**src/rtl/chan_scan_pkg.sv**
```systemverilog
// Shared definitions for the channel scan controller.
//   NUM_CH  : number of scanned channels
//   SEL_W   : width of the channel index / mux select
//   state_t : controller FSM encoding (IDLE=0, HOLD=1)
//   onehot(): index to one-hot channel mask
package chan_scan_pkg;
  localparam int NUM_CH = 4;
  localparam int SEL_W  = 2;

  typedef enum logic {
    IDLE = 1'b0,
    HOLD = 1'b1
  } state_t;

  function automatic logic [NUM_CH-1:0] onehot(input logic [SEL_W-1:0] i);
    onehot    = '0;
    onehot[i] = 1'b1;
  endfunction
endpackage

```
**src/rtl/chan_scan_ctrl_rr_pick.sv**
```systemverilog
// rr_pick: combinational round-robin channel picker.
//   req      : per-channel request mask
//   last_idx : most recently granted channel
//   idx      : first requesting channel after last_idx (wrapping)
//   any      : at least one request is set (idx is meaningful only then)
module rr_pick
  import chan_scan_pkg::*;
(
  input  logic [NUM_CH-1:0] req,
  input  logic [SEL_W-1:0]  last_idx,
  output logic [SEL_W-1:0]  idx,
  output logic              any
);
  always_comb begin
    idx = last_idx;
    any = |req;
    // Walk from the farthest candidate back to the nearest so the channel
    // closest after last_idx overwrites the others. SEL_W-bit add wraps mod 4.
    for (int i = NUM_CH; i >= 1; i--) begin
      if (req[last_idx + SEL_W'(i)]) idx = last_idx + SEL_W'(i);
    end
  end
endmodule

```
**src/rtl/chan_scan_ctrl.sv**
```systemverilog
// chan_scan_ctrl: round-robin channel scanner with per-grant dwell.
//   clk, rst   : clock, synchronous active-high reset
//   en         : scan enable (sampled only when a new grant may start)
//   req        : per-channel request mask
//   dwell      : grant length in cycles, sampled at grant start (0 acts as 1)
//   s2,s1      : granted channel index (held after the scan stops)
//   sel_valid  : a grant is being held
//   grant      : one-hot granted channel, zero when idle
//   done       : pulses in the final cycle of each grant
// Optional: define SCAN_ABORT_EN to end a grant early when the granted
// channel's request drops.
module chan_scan_ctrl
  import chan_scan_pkg::*;
#(
  parameter int DWELL_W = 8
) (
  input  logic               clk,
  input  logic               rst,
  input  logic               en,
  input  logic [NUM_CH-1:0]  req,
  input  logic [DWELL_W-1:0] dwell,
  output logic               s1,
  output logic               s2,
  output logic               sel_valid,
  output logic [NUM_CH-1:0]  grant,
  output logic               done
);
  state_t             state, state_n;
  logic [DWELL_W-1:0] cnt, cnt_n, load;
  logic [SEL_W-1:0]   idx, idx_n, last, last_n;
  logic [NUM_CH-1:0]  grant_n;
  logic [SEL_W-1:0]   pick_idx;
  logic               pick_any;
  logic               last_cyc, start, abort;

  rr_pick u_pick (
    .req      (req),
    .last_idx (last),
    .idx      (pick_idx),
    .any      (pick_any)
  );

  // dwell-1 never exceeds the counter range, so max dwell needs no wrap guard.
  assign load = (dwell == '0) ? '0 : dwell - DWELL_W'(1);

`ifdef SCAN_ABORT_EN
  assign abort = (state == HOLD) && !req[idx];
`else
  assign abort = 1'b0;
`endif

  assign last_cyc = (state == HOLD) && (cnt == '0);
  // A grant can start from IDLE or seamlessly on the last cycle of a hold.
  assign start    = en && pick_any && ((state == IDLE) || last_cyc);

  always_comb begin
    state_n = state;
    cnt_n   = cnt;
    idx_n   = idx;
    last_n  = last;
    grant_n = grant;
    if (start) begin
      state_n = HOLD;
      cnt_n   = load;
      idx_n   = pick_idx;
      last_n  = pick_idx;
      grant_n = onehot(pick_idx);
    end else if (last_cyc) begin
      state_n = IDLE;
      grant_n = '0;
    end else if (state == HOLD) begin
      // Forcing the counter to 0 puts done in the following cycle.
      cnt_n = abort ? '0 : cnt - DWELL_W'(1);
    end
  end

  always_ff @(posedge clk) begin
    if (rst) begin
      state <= IDLE;
      cnt   <= '0;
      idx   <= '0;
      last  <= SEL_W'(NUM_CH - 1);
      grant <= '0;
    end else begin
      state <= state_n;
      cnt   <= cnt_n;
      idx   <= idx_n;
      last  <= last_n;
      grant <= grant_n;
    end
  end

  assign s1        = idx[0];
  assign s2        = idx[1];
  assign sel_valid = (state == HOLD);
  // Gated so a reset landing on a final hold cycle produces no pulse.
  assign done      = last_cyc && !rst;
endmodule

```
**config.mk**
```make
export PLATFORM = ihp-sg13g2
export DESIGN_NAME = chan_scan_ctrl
export DESIGN_NICKNAME = d
export VERILOG_FILES = /design/src/rtl/chan_scan_pkg.sv /design/src/rtl/chan_scan_ctrl_rr_pick.sv /design/src/rtl/chan_scan_ctrl.sv
export SDC_FILE = /design/constraint.sdc
export NUM_CORES = 1
export LEC_CHECK = 0
export CAP_MARGIN = 25
export CORE_MARGIN = 24
export CORE_UTILIZATION = 30
export DETAILED_ROUTE_END_ITERATION = 8
export DONT_BUFFER_PORTS = 1
export HOLD_SLACK_MARGIN = 0.05
export PLACE_DENSITY_LB_ADDON = 0.3
export SYNTH_ARGS = -nofsm -noshare
export SYNTH_HDL_FRONTEND = slang
export SYNTH_SLANG_ARGS = --single-unit
export TNS_END_PERCENT = 50
```
**constraint.sdc**
```tcl
create_clock -name clk -period 1.55 [get_ports clk]
set_input_delay 0 -clock clk [delete_from_list [all_inputs] [get_ports clk]]
set_output_delay 0 -clock clk [all_outputs]
set_load 0.01 [all_outputs]
```
**ihp-sg13g2_excerpts/config.mk**
```make
# From ihp-sg13g2/config.mk (excerpt)
# The design's config.mk overrides what is set with ?=.
export DONT_USE_CELLS += \
sg13g2_lgcp_1 \
sg13g2_sighold \
sg13g2_slgcp_1 \
sg13g2_dfrbp_2
export CORE_MARGIN ?= 17.5
export PLACE_DENSITY ?= 0.65
export MIN_ROUTING_LAYER    ?= Metal2
export MAX_ROUTING_LAYER    ?= Metal5
```
**ihp-sg13g2_excerpts/tech.lef**
```lef
# From ihp-sg13g2/lef/sg13g2_tech.lef (excerpt)
LAYER Metal1
  TYPE ROUTING ;
  DIRECTION HORIZONTAL ;
  PITCH 0.42 ;
  WIDTH 0.16 ;
END Metal1
LAYER Metal2
  TYPE ROUTING ;
  DIRECTION VERTICAL ;
  PITCH 0.48 ;
  WIDTH 0.20 ;
END Metal2
LAYER Metal3
  TYPE ROUTING ;
  DIRECTION HORIZONTAL ;
  PITCH 0.42 ;
  WIDTH 0.20 ;
END Metal3
LAYER Metal4
  TYPE ROUTING ;
  DIRECTION VERTICAL ;
  PITCH 0.48 ;
  WIDTH 0.20 ;
END Metal4
LAYER Metal5
  TYPE ROUTING ;
  DIRECTION HORIZONTAL ;
  PITCH 0.42 ;
  WIDTH 0.20 ;
END Metal5
# From ihp-sg13g2/lef/sg13g2_stdcell.lef (excerpt)
SITE CoreSite
  CLASS CORE ;
  SIZE 0.48 BY 3.78 ;
END CoreSite
```
**ihp-sg13g2_excerpts/setRC.tcl**
```tcl
# From ihp-sg13g2/setRC.tcl (excerpt)
# Resistance in kohm and capacitance in pF, per um of wire. Final timing uses extracted values instead.
set_layer_rc -layer Metal2 -resistance 2.53519E-03 -capacitance 1.69121E-04
set_layer_rc -layer Metal3 -resistance 1.54329E-03 -capacitance 1.82832E-04
set_layer_rc -layer Metal4 -resistance 6.31424E-04 -capacitance 1.66454E-04
set_layer_rc -layer Metal5 -resistance 6.84051E-04 -capacitance 8.57431E-05
set_wire_rc -signal -resistance 2.07259E-03 -capacitance 1.73072E-04
set_wire_rc -clock -resistance 2.48603E-03 -capacitance 1.44812E-04
```
**ihp-sg13g2_excerpts/cells.lib**
```liberty
/* Excerpt of the cell library that the flow read, with its values unchanged. It holds, for a
   selection of cell families, the type with the most instances after synthesis (run 1). It also
   covers part of the worst setup path after synthesis (run 1). Some of that path's arcs have their
   delay table, in full. Further tables are examples, with their first few index points only. Other
   cells, attributes and tables are omitted. */
/* ihp-sg13g2/lib/sg13g2_stdcell_typ_1p20V_25C.lib */
library (sg13g2_stdcell_typ_1p20V_25C) {
  delay_model : table_lookup;
  capacitive_load_unit (1,pf);
  leakage_power_unit : "1pW";
  time_unit : "1ns";
  voltage_unit : "1V";
  input_threshold_pct_fall : 50;
  input_threshold_pct_rise : 50;
  nom_temperature : 25;
  nom_voltage : 1.2;
  output_threshold_pct_fall : 50;
  output_threshold_pct_rise : 50;
  slew_lower_threshold_pct_fall : 20;
  slew_lower_threshold_pct_rise : 20;
  slew_upper_threshold_pct_fall : 80;
  slew_upper_threshold_pct_rise : 80;
  operating_conditions (sg13g2_stdcell_typ_1p20V_25C) {
    process : 1;
    temperature : 25;
    voltage : 1.2;
  }
  lu_table_template (TIMING_DELAY_7x7ds1) {
    variable_1 : input_net_transition;
    variable_2 : total_output_net_capacitance;
  }
  power_lut_template (passive_POWER_7x1ds1) {
    variable_1 : input_transition_time;
  }
  cell (sg13g2_a21oi_1) {
    area : 9.072;
    cell_leakage_power : 114.477;
    pin (Y) {
      direction : "output";
      function : "!((A1*A2)+B1)";
      max_capacitance : 0.3;
    }
    pin (A1) {
      direction : "input";
      capacitance : 0.00301392;
      rise_capacitance : 0.00298592;
      fall_capacitance : 0.00304192;
    }
    pin (A2) {
      direction : "input";
      capacitance : 0.00304949;
      rise_capacitance : 0.00309582;
      fall_capacitance : 0.00300316;
    }
    pin (B1) {
      direction : "input";
      capacitance : 0.00287829;
      rise_capacitance : 0.0029488;
      fall_capacitance : 0.00280779;
    }
  }
  cell (sg13g2_buf_4) {
    area : 14.5152;
    pin (X) {
      direction : "output";
      function : "A";
      max_capacitance : 1.2;
      timing () {
        related_pin : "A";
        timing_sense : positive_unate;
        timing_type : combinational;
        cell_rise (TIMING_DELAY_7x7ds1) {
          index_1 ("0.0186, 0.0966, 0.174, 0.3294, 0.6408, 1.263, 2.5074");
          index_2 ("0.001, 0.0936, 0.156, 0.2592, 0.432, 0.72, 1.2");
          values ( \
            "0.0708627, 0.146472, 0.190494, 0.262318, 0.382614, 0.582578, 0.915767", \
            "0.112562, 0.189354, 0.233147, 0.305124, 0.425221, 0.625319, 0.958699", \
            "0.142069, 0.221334, 0.264958, 0.336668, 0.456993, 0.657009, 0.989728", \
            "0.186016, 0.270647, 0.313167, 0.384914, 0.504516, 0.704125, 1.03711", \
            "0.250398, 0.343617, 0.387176, 0.458528, 0.576566, 0.774763, 1.10751", \
            "0.343592, 0.452729, 0.497676, 0.567669, 0.685707, 0.882699, 1.21466", \
            "0.476174, 0.609273, 0.659483, 0.731131, 0.84833, 1.04444, 1.3752" \
          );
        }
      }
    }
    pin (A) {
      direction : "input";
      capacitance : 0.00370215;
      rise_capacitance : 0.0038592;
      fall_capacitance : 0.00354511;
    }
  }
  cell (sg13g2_dfrbpq_1) {
    area : 48.9888;
    cell_leakage_power : 510.516;
    pin (Q) {
      direction : "output";
      function : "IQ";
      max_capacitance : 0.3;
    }
    pin (CLK) {
      direction : "input";
      capacitance : 0.00276968;
      rise_capacitance : 0.00296935;
      fall_capacitance : 0.00253673;
      internal_power () {
        rise_power (passive_POWER_7x1ds1) {
          index_1 ("0.0186, 0.0966");
          values ( \
            "0.0110468, 0.0106605" \
          );
        }
      }
    }
    pin (D) {
      direction : "input";
      capacitance : 0.00141962;
      rise_capacitance : 0.00140953;
      fall_capacitance : 0.00142972;
    }
    pin (RESET_B) {
      direction : "input";
      capacitance : 0.00508666;
      rise_capacitance : 0.00509659;
      fall_capacitance : 0.00507838;
    }
    ff (IQ,IQN) {
      clear : "RESET_B'";
      clocked_on : "CLK";
      next_state : "D";
    }
  }
  cell (sg13g2_nor2_1) {
    area : 7.2576;
    pin (Y) {
      direction : "output";
      function : "!(A+B)";
      max_capacitance : 0.3;
      timing () {
        related_pin : "B";
        timing_sense : negative_unate;
        timing_type : combinational;
        cell_fall (TIMING_DELAY_7x7ds1) {
          index_1 ("0.0186, 0.0966, 0.174, 0.3294, 0.6408, 1.263, 2.5074");
          index_2 ("0.001, 0.0234, 0.039, 0.0648, 0.108, 0.18, 0.3");
          values ( \
            "0.0219387, 0.0737406, 0.108211, 0.165142, 0.260506, 0.419373, 0.68405", \
            "0.0431965, 0.119781, 0.157191, 0.215366, 0.310773, 0.469518, 0.734276", \
            "0.0545436, 0.154157, 0.198188, 0.261703, 0.359724, 0.518755, 0.783124", \
            "0.0688692, 0.205559, 0.262306, 0.339533, 0.449556, 0.615191, 0.880689", \
            "0.0873237, 0.280785, 0.358076, 0.459941, 0.597672, 0.790102, 1.0737", \
            "0.10902, 0.384406, 0.495475, 0.63532, 0.822689, 1.06863, 1.40788", \
            "0.131103, 0.515321, 0.67762, 0.882984, 1.14255, 1.48329, 1.92656" \
          );
        }
      }
    }
    pin (A) {
      direction : "input";
      capacitance : 0.00304068;
      rise_capacitance : 0.00301218;
      fall_capacitance : 0.00306918;
    }
    pin (B) {
      direction : "input";
      capacitance : 0.00291906;
      rise_capacitance : 0.00299277;
      fall_capacitance : 0.00284534;
    }
  }
  cell (sg13g2_o21ai_1) {
    area : 9.072;
    cell_leakage_power : 126.64;
    pin (Y) {
      direction : "output";
      function : "!((A1+A2)*B1)";
      max_capacitance : 0.3;
      timing () {
        related_pin : "A2";
        timing_sense : negative_unate;
        timing_type : combinational;
        cell_rise (TIMING_DELAY_7x7ds1) {
          index_1 ("0.0186, 0.0966, 0.174, 0.3294, 0.6408, 1.263, 2.5074");
          index_2 ("0.001, 0.0234, 0.039, 0.0648, 0.108, 0.18, 0.3");
          values ( \
            "0.0584838, 0.216364, 0.323736, 0.501108, 0.797254, 1.29094, 2.11355", \
            "0.0878974, 0.251992, 0.359716, 0.537206, 0.834034, 1.32767, 2.1505", \
            "0.108542, 0.286795, 0.394957, 0.572486, 0.869307, 1.3633, 2.186", \
            "0.138326, 0.351492, 0.466028, 0.646014, 0.942668, 1.43697, 2.25916", \
            "0.182284, 0.454787, 0.590403, 0.787454, 1.09313, 1.58775, 2.4096", \
            "0.246029, 0.602823, 0.773941, 1.01491, 1.36082, 1.8818, 2.7062", \
            "0.341258, 0.812032, 1.03885, 1.34698, 1.78162, 2.39048, 3.28783" \
          );
        }
      }
    }
    pin (A1) {
      direction : "input";
      capacitance : 0.00337155;
      rise_capacitance : 0.00346418;
      fall_capacitance : 0.00327892;
    }
    pin (A2) {
      direction : "input";
      capacitance : 0.0033406;
      rise_capacitance : 0.00352754;
      fall_capacitance : 0.00315366;
    }
    pin (B1) {
      direction : "input";
      capacitance : 0.00320963;
      rise_capacitance : 0.00329962;
      fall_capacitance : 0.00311964;
    }
  }
}
```
; Cells and area after synthesis (run 1), for the excerpt's cell types
[synth_cells_by_type]
columns = cell, count, area_um2
row1 = dfrbpq_1, 17, 832.8
row2 = a21oi_1, 16, 145.2
row3 = o21ai_1, 13, 117.9
row4 = nor2_1, 11, 79.8
row5 = buf_4, 1, 14.5
row6 = types not in the excerpt (28), 86, 905.2
row7 = all cells, 144, 2095.4

; Slew, load and delay along the worst setup path after synthesis (run 1)
; No wires, ideal clock.
[synth_launch]
path_type = register to register
launch_clk_at_ns = 0.0000
[synth_path_arcs]
columns = cell, pins, edge_in_out, input_transition_ns, output_load_pF, cell_delay_ns, t_out_ns
row1 = dfrbpq_1, CLK to Q, rise to fall, 0.0000, 0.0232, 0.1997, 0.1997
row2 = or4_1, A to X, fall to fall, 0.0782, 0.0032, 0.2147, 0.4144
row3 = o21ai_1, A2 to Y, fall to rise, 0.0426, 0.0039, 0.0879, 0.5023
row4 = buf_4, A to X, rise to rise, 0.0780, 0.0349, 0.1306, 0.6329
row5 = mux2_2, S to X, rise to fall, 0.0532, 0.0029, 0.1780, 0.8110
row6 = a221oi_1, B1 to Y, fall to rise, 0.0373, 0.0030, 0.1198, 0.9307
row7 = nor2_1, B to Y, rise to fall, 0.1089, 0.0014, 0.0465, 0.9773
[synth_path_end]
arrival_ns = 0.9773
t_required_ns = 1.4264
path_slack_ns = 0.4491

==> impl_metrics.tcl, run 1 <==
set metrics [dict create \
    status "finished clean" \
    ys_types 33 \
    r2r-end "idx[1]" \
    globalplace.congestion 0.4546 \
    clk_pin_slew_worst_paths_ns 0.04 \
    cts_tree "done" \
    synth_cells 144 \
    cts_setup_buffers 0 \
    cp_max_fo 8 \
    vias 1138 \
    finClkSkew_ns 0.002198 \
    wl_metal4_um 144 \
    fanout_violations 0 \
    io_pins 23 \
    rsz0062_at_grt "false" \
    taps 0 \
    tns_ns 0 \
    cp-start-kind "flop" \
    r2r_cells 5 \
    grt_pass1_vias 1091 \
    drive_gt1_share_pct 5.682 \
    port_buffers 0 \
    fin_nets 190 \
    ff2ff_setup_slack_ns 0.24 \
    synth-seq-area-share_pct 39.74 \
    core_area_um2 6630 \
    hold_class "primary input to primary output" \
    synth_warnings 1 \
    cts_buffer_depth 2 \
    drv_slew 0 \
    start_util_pct 31.61 \
    finalHoldViolCount 0 \
    placedInstanceArea_um2 2181 \
    min_to "done" \
    area_delta_synth_final_pct 14.46 \
    syn_area_um2 2096 \
    cts_buffers 5 \
    end_kind "flop" \
    powerDensity_nw_per_um2 456.6 \
    multi_input_area_um2 1176 \
    grt_pass1_wl_mm 7.070 \
    finalSetupViolCount 0 \
    first_pass_iters 4 \
    leakagePower_nw 273.3 \
    drc 0 \
    fmax_mhz 761.8 \
    fp.dieW_um 131.6 \
    grt.total_usage_pct 3.674 \
    grt_max_degree 14 \
    antenna_found_initial 0 \
    required_ns 1.61 \
    routed_wl_mm 4.461 \
    rr_startpoint "cnt[0]" \
    fill_cells 434 \
    avgSynthCellArea_um2 14.55 \
    clk_latency_ns 0.19 \
    crit_arrival_ns 1.37 \
    slew_headroom_pct 88.13 \
    fin_util_pct 36.18 \
    antenna_left 0 \
    peakVddDrop_v 0.002596 \
    dpl.hpwl_mm 3.427 \
    drt_iter0_markers 80 \
    diodes 0 \
    drv_cap 0 \
    overflow 0 \
    post_drt_wl_per_cell_um 25.35 \
    drt-metal2-wl_mm 2.769 \
    hold_start "rst" \
    cts.htree.levels 2 \
    ys_ff_latch 17 \
    holdPathStages 1 \
    cts.sinks 17 \
    die-area_um2 17310 \
    metal3_length_mm 1.542 \
    crit_type "flop to flop" \
    die_h_um 131.6 \
    min_period_ns 1.313 \
    final_cell_area_um2 2399 \
    min_period_over_period_pct 84.69 \
    worst_pin_slew_ns 0.2975 \
    clock-root-buffer "buf_4" \
    vias_per_cell 6.466 \
    fp-row-count 21 \
    seq_area_um2 832.8 \
]
## report_power, final
| group | internal (mW) | switching [mW] |
|---|---|---|
| Sequential | 0.638 | 0.0345 |
| Clock | 0.124 | 0.106 |
| Combinational | 0.0891 | 0.103 |
| Total | 0.851 | 0.244 |
## layout by cell type (no fill, tap or decap)
cell / count
dfrbpq_1: 17
dlygate4sd3_1: 7
nand3b_1: 2
and3_1: 1
a21o_1: 2
nand3_1: 11
buf_1: 5
inv_1: 8
xnor2_1: 1
nand2b_2: 1
nor2b_1: 5
nor2_1: 11
or3_1: 3
or2_1: 3
a22oi_1: 5
o21ai_1: 13
nor3_1: 7
xor2_1: 1
nand2b_1: 6
mux2_1: 3
nand2_2: 1
buf_4: 5
a221oi_1: 2
a21oi_1: 16
and2_1: 3
nand2_1: 8
mux2_2: 1
or4_1: 3
nor4_1: 5
nand4_1: 1
nor4_2: 1
nor2b_2: 1
tiehi: 17
## layout make-up
class / count / share of cell area, %
multi-input cells: 117 / 49.02
flip-flops and latches: 17 / 34.72
repair buffers: 12 / 6.278
tie cells: 17 / 5.144
clock buffers: 5 / 3.026
inverters: 5 / 1.135
clock inverters: 3 / 0.6808
## metrics by stage
step | setup WS (ns) | hold WS (ns) | std cells | total power, mW
final | 0.2372 | 0.04465 | 176 | 1.095
after global routing | 0.1122 | 0.05740 | 176 | 1.157
after CTS | 0.2289 | 0.05041 | 174 | 1.102
after detailed placement | 0.2642 | 0.05679 | 159 | 0.8547
after global placement | 0.2910 | 0.05760 | 159 | 0.8472
after floorplan | 0.4491 | 0.05872 | 160 | 0.8190
## cells in the mapped netlist (all sizes together)
library cell,instances,area share (%)
a21o,2,1.2
a21oi,16,6.9
a221oi,2,1.4
a22oi,5,2.6
and2,3,1.3
and3,1,0.61
buf,4,2.5
dfrbpq,17,40
inv,5,1.3
mux2,4,3.6
nand2,9,3.3
nand2b,7,3.3
nand3,11,4.8
nand3b,2,1.2
nand4,1,0.52
nor2,11,3.8
nor2b,6,2.8
nor3,7,3.0
nor4,6,3.6
o21ai,13,5.6
or2,3,1.3
or3,3,1.8
or4,3,2.1
tiehi,1,0.35
xnor2,1,0.69
xor2,1,0.69
## timing repair
| item | in CTS | in global routing |
|---|---|---|
| hold endpoints to repair | 15 | 0 |
| setup endpoints to repair | 0 | 0 |
| hold buffers | 7 | 0 |
| gates resized for setup | 0 | 0 |
## worst max-delay path, stage by stage, from the launching register on
cell and delay, ns:
dfrbpq_1 0.23, or4_1 0.23, o21ai_1 0.26, nor2b_2 0.26
nand2_1 0.11, a21oi_1 0.09
## cell families (layout without fill, tap and decap cells)
| kind of cell | Yosys count | in the layout | synth area share (%) |
|---|---|---|---|
| multiplexers | 4 | 4 | 3.550 |
| buffers and inverters | 9 | 25 | 3.810 |
| flip-flops | 17 | 17 | 39.74 |
| AND/OR/NAND/NOR | 73 | 73 | 33.42 |
| other | 1 | 17 | 0.3464 |
| AO/OA/AOI/OAI | 38 | 38 | 17.74 |
| XOR/XNOR | 2 | 2 | 1.385 |
## state kept, by name (all words and copies together), names as in the netlist
signal	count
cnt	8
last	2
sel_valid	1
grant	4
idx	2
## how the worst max path moves through the flow
stage	from	to	slack, ns	cells after the start
5_1_grt	cnt[0]	idx[1]	0.11	5
6_report	cnt[0]	idx[1]	0.24	5
2_1_floorplan	cnt[0]	cnt[1]	0.45	6
4_1_cts	cnt[0]	idx[1]	0.23	5
3_3_place_gp	cnt[0]	idx[1]	0.29	5
3_5_place_dp	cnt[0]	idx[1]	0.26	5
## metal layers
| layer | global-route usage (%) | up-vias | share of wire [%] |
|---|---|---|---|
| Metal3 | 4.582 | 49 | 35 |
| Metal4 | 0 | 2 | 3.2 |
| Metal5 | 0 | - | 0.090 |
| Metal2 | 10.89 | 503 | 62 |
| Metal1 | - | 584 | - |
(Power assumes the default switching activity.)
==> inputs of run 2 (changes only) <==
==> constraint.sdc (replaced) <==
create_clock -name clk -period 1.3 [get_ports clk]
set_input_delay 0 -clock clk [delete_from_list [all_inputs] [get_ports clk]]
set_output_delay 0 -clock clk [all_outputs]
set_load 0.01 [all_outputs]
==> impl_metrics.tcl, run 2 (same netlist as run 1, synthesis figures left out) <==
set metrics [dict create \
    dpl.hpwl_mm 3.431 \
    min_period_over_period_pct 95.75 \
    antenna_left 0 \
    powerDensity_nw_per_um2 522.5 \
    grt_max_degree 14 \
    finClkSkew_ns 0.002362 \
    fp-row-count 21 \
    routed_wl_mm 4.558 \
    antenna_found_initial 0 \
    min_period_ns 1.245 \
    endpoint "grant[3]" \
    seqPwrFrac_pct 58.8 \
    fanout_violations 0 \
    r2r-end "grant[3]" \
    die_h_um 131.6 \
    io_pins 23 \
    drt-metal2-wl_mm 2.780 \
    regMostFlops "cnt" \
    overflow 0 \
    diodes 0 \
    leakagePower_nw 262.6 \
    cp-start-kind "flop" \
    r2r_cells 6 \
    worst_pin_slew_ns 0.2429 \
    globalplace.congestion 0.4548 \
    placedInstanceArea_um2 2253 \
    cpMaxStageDelayCell "nor2b_2" \
    drv_cap 0 \
    drv_slew 0 \
    drive_gt1_share_pct 7.216 \
    fin_nets 208 \
    taps 0 \
    crit_path_max_incr_delay_ns 0.24 \
    end_kind "flop" \
    fp.dieW_um 131.6 \
    area_delta_synth_final_pct 22.60 \
    crit_type "flop to flop" \
    p_int_mw 1.036 \
    metal3_length_mm 1.657 \
    mostFrequentLayoutCells "buf_1 (19), tiehi (17), a21oi_1 (16), dfrbpq_1 (16), o21ai_1 (13)" \
    path_cells "or4_1, o21ai_1, nor2b_2, buf_2, nand2_2, o21ai_1" \
    slew_headroom_pct 90.31 \
    clkPwrFrac_pct 20.9 \
    vias_per_cell 6.149 \
    drt_iter0_markers 58 \
    grt.total_usage_pct 3.743 \
    p_sw_share_pct 22.78 \
    tns_ns 0 \
    final_cell_area_um2 2569 \
    peakVddDrop_v 0.007126 \
    finalHoldViolCount 0 \
    fin_util_pct 38.75 \
    clk_latency_ns 0.19 \
    hold_class "primary input to flop" \
    port_buffers 0 \
    path_common_cell "o21ai_1" \
    layout_commonest_cell "buf_1" \
    cts_tree "done" \
    cp_max_fo 6 \
    switchingPower_uw 305.8 \
    rr_startpoint "cnt[2]" \
    start_util_pct 31.61 \
    post_drt_wl_per_cell_um 23.49 \
    status "finished clean" \
    vias 1193 \
    cts_buffer_depth 2 \
    first_pass_iters 4 \
    cp-startpoint "cnt[2]" \
    required_ns 1.36 \
    core_area_um2 6630 \
    finalSetupViolCount 0 \
    power_mw 1.342 \
    grt_pass1_vias 1216 \
    clock-root-buffer "buf_4" \
    ff2ff_setup_slack_ns 0.06 \
    die-area_um2 17310 \
    top_regs "cnt x8, grant x4" \
    cts_buffers 5 \
    grt_pass1_wl_mm 7.250 \
    clk_pin_slew_worst_paths_ns 0.04 \
    drc 0 \
    crit_arrival_ns 1.31 \
    wl_metal4_um 120 \
    largest_register_ffs 8 \
    cts.sinks 17 \
    cts.htree.levels 2 \
    comb_power_share_pct 20.3 \
    fmax_mhz 803.3 \
]
==> run 2: cell types whose count changed in the layout (fill, tap and decap cells not counted) <==
cell and delta:
and2_1 -1, and2_2 +1, buf_1 +14, buf_2 +1
dfrbpq_1 -1, dfrbpq_2 +1, dlygate4sd3_1 +3, nor3_1 -1
nor3_2 +1
==> run 2: how the worst min path moves through the flow <==
| stage | endpoint | cells after the start | slack (ns) | from |
|---|---|---|---|---|
| final | cnt[3] | 3 | 0.06 | dwell[3] |
| after global routing | cnt[3] | 3 | 0.07 | dwell[3] |
| after CTS | cnt[3] | 3 | 0.05 | dwell[3] |
| after detailed placement | done | 1 | 0.05 | rst |
| after global placement | done | 1 | 0.06 | rst |
| after floorplan | idx[0] | 1 | 0.06 | rst |
==> run 2: layout make-up <==
| class | instances | area [µm²] |
|---|---|---|
| Clock inverter | 3 | 16.33 |
| Sequential cell | 17 | 834.6 |
| Fill cell | 435 | 4061 |
| Multi-Input combinational cell | 117 | 1185 |
| Timing Repair Buffer | 30 | 310.3 |
| Tie cell | 17 | 123.4 |
| Clock buffer | 5 | 72.58 |
| Inverter | 5 | 27.22 |
==> run 2: routing by layer <==
| layer | track usage (%) | vias up | part of all wire (%) |
|---|---|---|---|
| Metal1 | - | 621 | - |
| Metal2 | 10.62 | 552 | 61 |
| Metal3 | 5.028 | 20 | 36 |
| Metal5 | 0 | - | 0 |
| Metal4 | 0 | 0 | 2.6 |
==> run 2: critical path, delay by kind of cell (launching register included) <==
family	cells	cell delay [ns]
compound gates	2	0.30
buf+inv	1	0.12
flops	1	0.21
simple gates	3	0.48
==> run 2: what timing repair did <==
action | in CTS | in global routing
hold buffers | 10 | 0
endpoints found under the hold margin | 17 | 0
setup buffers | 0 | 5
setup endpoints to repair | 0 | 6
gates resized for setup | 0 | 3
==> run 2: power by group through the flow <==
stage / Combinational [mW] / Sequential (mW) / Clock, mW
6_report: 0.273 / 0.789 / 0.281
5_1_grt: 0.305 / 0.794 / 0.312
4_1_cts: 0.259 / 0.788 / 0.286
3_5_place_dp: 0.234 / 0.796 / 0
3_3_place_gp: 0.230 / 0.794 / 0
2_1_floorplan: 0.180 / 0.797 / 0
==> run 2: per-stage QoR <==
stage / setup slack [ns] / cells / hold WS [ns]
final: 0.05521 / 194 / 0.05513
after global routing: -0.02250 / 194 / 0.06775
after CTS: 0.04350 / 187 / 0.05199
after detailed placement: 0.07388 / 169 / 0.05397
after global placement: 0.09181 / 169 / 0.05802
after floorplan: 0.1991 / 160 / 0.05872
==> inputs of run 3 (changes only) <==
--- a/config.mk
+++ b/config.mk
@@ -6,6 +6,8 @@
 export NUM_CORES = 1
 export LEC_CHECK = 0
 export CAP_MARGIN = 25
+export CELL_PAD_IN_SITES_DETAIL_PLACEMENT = 1
+export CELL_PAD_IN_SITES_GLOBAL_PLACEMENT = 2
 export CORE_MARGIN = 24
 export CORE_UTILIZATION = 30
 export DETAILED_ROUTE_END_ITERATION = 8
==> impl_metrics.tcl, run 3 (same netlist as run 1, synthesis figures left out) <==
set metrics [dict create \
    leakagePower_nw 248.3 \
    die_h_um 131.6 \
    drc 0 \
    grt_max_degree 13 \
    hold_class "primary input to primary output" \
    comb_power_share_pct 19.9 \
    grt.total_usage_pct 4.089 \
    path_delay_family "simple AND/OR/NAND/NOR gates" \
    worst_slack_ns 0.09840 \
    drive_gt1_share_pct 6.806 \
    post_drt_wl_per_cell_um 25.79 \
    antenna_found_initial 0 \
    drv_slew 0 \
    p_sw_share_pct 22.80 \
    drt_iter0_markers 39 \
    switchingPower_uw 305.5 \
    rr_startpoint "cnt[1]" \
    diodes 0 \
    overflow 0 \
    io_pins 23 \
    finalSetupViolCount 0 \
    cts_buffer_depth 2 \
    min_period_ns 1.202 \
    r2r_cells 7 \
    cts_buffers 5 \
    grt_pass1_wl_mm 7.963 \
    final_cell_area_um2 2555 \
    mostFrequentLayoutCells "dfrbpq_1 (17), tiehi (17), a21oi_1 (16)" \
    area_delta_synth_final_pct 21.90 \
    peakVddDrop_v 0.006421 \
    fanout_violations 0 \
    tns_ns 0 \
    rsz0062_at_grt "false" \
    slew_headroom_pct 91.65 \
    drv_cap 0 \
    path_cells "or4_1, o21ai_1, buf_2, buf_1, mux2_2, a221oi_1, nor2_1" \
    seqPwrFrac_pct 59.1 \
    port_buffers 0 \
    p_int_mw 1.034 \
    cp-start-kind "flop" \
    grt_pass1_vias 1236 \
    start_util_pct 31.61 \
    cts.htree.levels 2 \
    power_mw 1.340 \
    crit_path_max_incr_delay_ns 0.22 \
    finalHoldViolCount 0 \
    clkPwrFrac_pct 21.0 \
    cts_tree "done" \
    clock-root-buffer "buf_4" \
    worst_pin_slew_ns 0.2094 \
    holdPathStages 1 \
    first_pass_iters 4 \
    critPathBufInv 2 \
    routed_wl_mm 4.925 \
    top_regs "cnt x8, grant x4" \
    vias 1157 \
    fmax_mhz 832.2 \
    regMostFlops "cnt" \
    clk_latency_ns 0.19 \
    clk_pin_slew_worst_paths_ns 0.04 \
    largest_register_ffs 8 \
    hold_start "rst" \
    antenna_left 0 \
    status "finished clean" \
    r2r-end "cnt[1]" \
    powerDensity_nw_per_um2 524.6 \
    globalplace.congestion 0.4955 \
    ff2ff_setup_slack_ns 0.1 \
    cts.sinks 17 \
    post-place-ws_ns 0.05545 \
    cpMaxStageDelayCell "dfrbpq_1" \
    fp.dieW_um 131.6 \
    die-area_um2 17310 \
    min_period_over_period_pct 92.43 \
    fin_nets 205 \
    required_ns 1.37 \
    end_kind "flop" \
    taps 0 \
    finClkSkew_ns 0.003828 \
    fp-row-count 21 \
    core_area_um2 6630 \
    crit_type "flop to flop" \
    cp_max_fo 6 \
    placedInstanceArea_um2 2246 \
    min_to "done" \
    vias_per_cell 6.058 \
    crit_arrival_ns 1.27 \
    dpl.hpwl_mm 3.842 \
]
## run 3: cell types whose count changed in the layout (fill, tap and decap cells not counted)
cell and delta:
dfrbpq_2 -1, buf_1 -4, dfrbpq_1 +1, dlygate4sd3_1 +1
## run 3: per-stage QoR
stage	std cells	hold slack [ns]	utilization (%)
2_1_floorplan	160	0.05872	-
3_3_place_gp	168	0.06354	33.88
3_5_place_dp	168	0.06272	33.88
4_1_cts	187	0.05742	37.93
5_1_grt	191	0.06122	38.53
6_report	191	0.04733	38.53
## run 3: area by class of cell
cell class	count	area, µm²
sequential	17	832.8
tie	17	123.4
clock inverter	3	16.33
multi-input combinational	117	1185
clock buffer	5	72.58
inverter	5	27.22
fill	484	4075
timing repair buffer	27	297.6
## run 3: repair_timing
| action | CTS | global route |
|---|---|---|
| hold endpoints to repair | 14 | 0 |
| setup endpoints to repair | 0 | 9 |
| hold buffers | 11 | 0 |
| resized for setup | 0 | 2 |
| setup buffers | 0 | 2 |
## run 3: power by group through the flow
stage / Combinational, mW / Sequential [mW] / Clock [mW]
after global routing: 0.301 / 0.798 / 0.323
after floorplan: 0.180 / 0.797 / 0
after CTS: 0.261 / 0.793 / 0.293
final: 0.266 / 0.792 / 0.281
after detailed placement: 0.233 / 0.801 / 0
after global placement: 0.227 / 0.799 / 0
## run 3: worst max path at each step
stage / depth (start not counted) / from / to / slack (ns)
floorplan: 6 / cnt[0] / cnt[1] / 0.20
global placement: 6 / cnt[7] / grant[0] / 0.10
detailed placement: 6 / cnt[1] / grant[2] / 0.06
CTS: 6 / cnt[1] / grant[2] / 0.03
global route: 6 / cnt[1] / cnt[6] / 0.01
finish: 7 / cnt[1] / cnt[1] / 0.1
## run 3: metal layers
layer | vias to the layer above | wire length, µm | global-route usage, % | part of all wire, %
Metal1 | 612 | - | - | -
Metal2 | 525 | 2613 | 10.25 | 53
Metal3 | 20 | 2231 | 6.509 | 45
Metal4 | 0 | 79 | 0.02642 | 1.6
Metal5 | - | 0 | 0 | 0
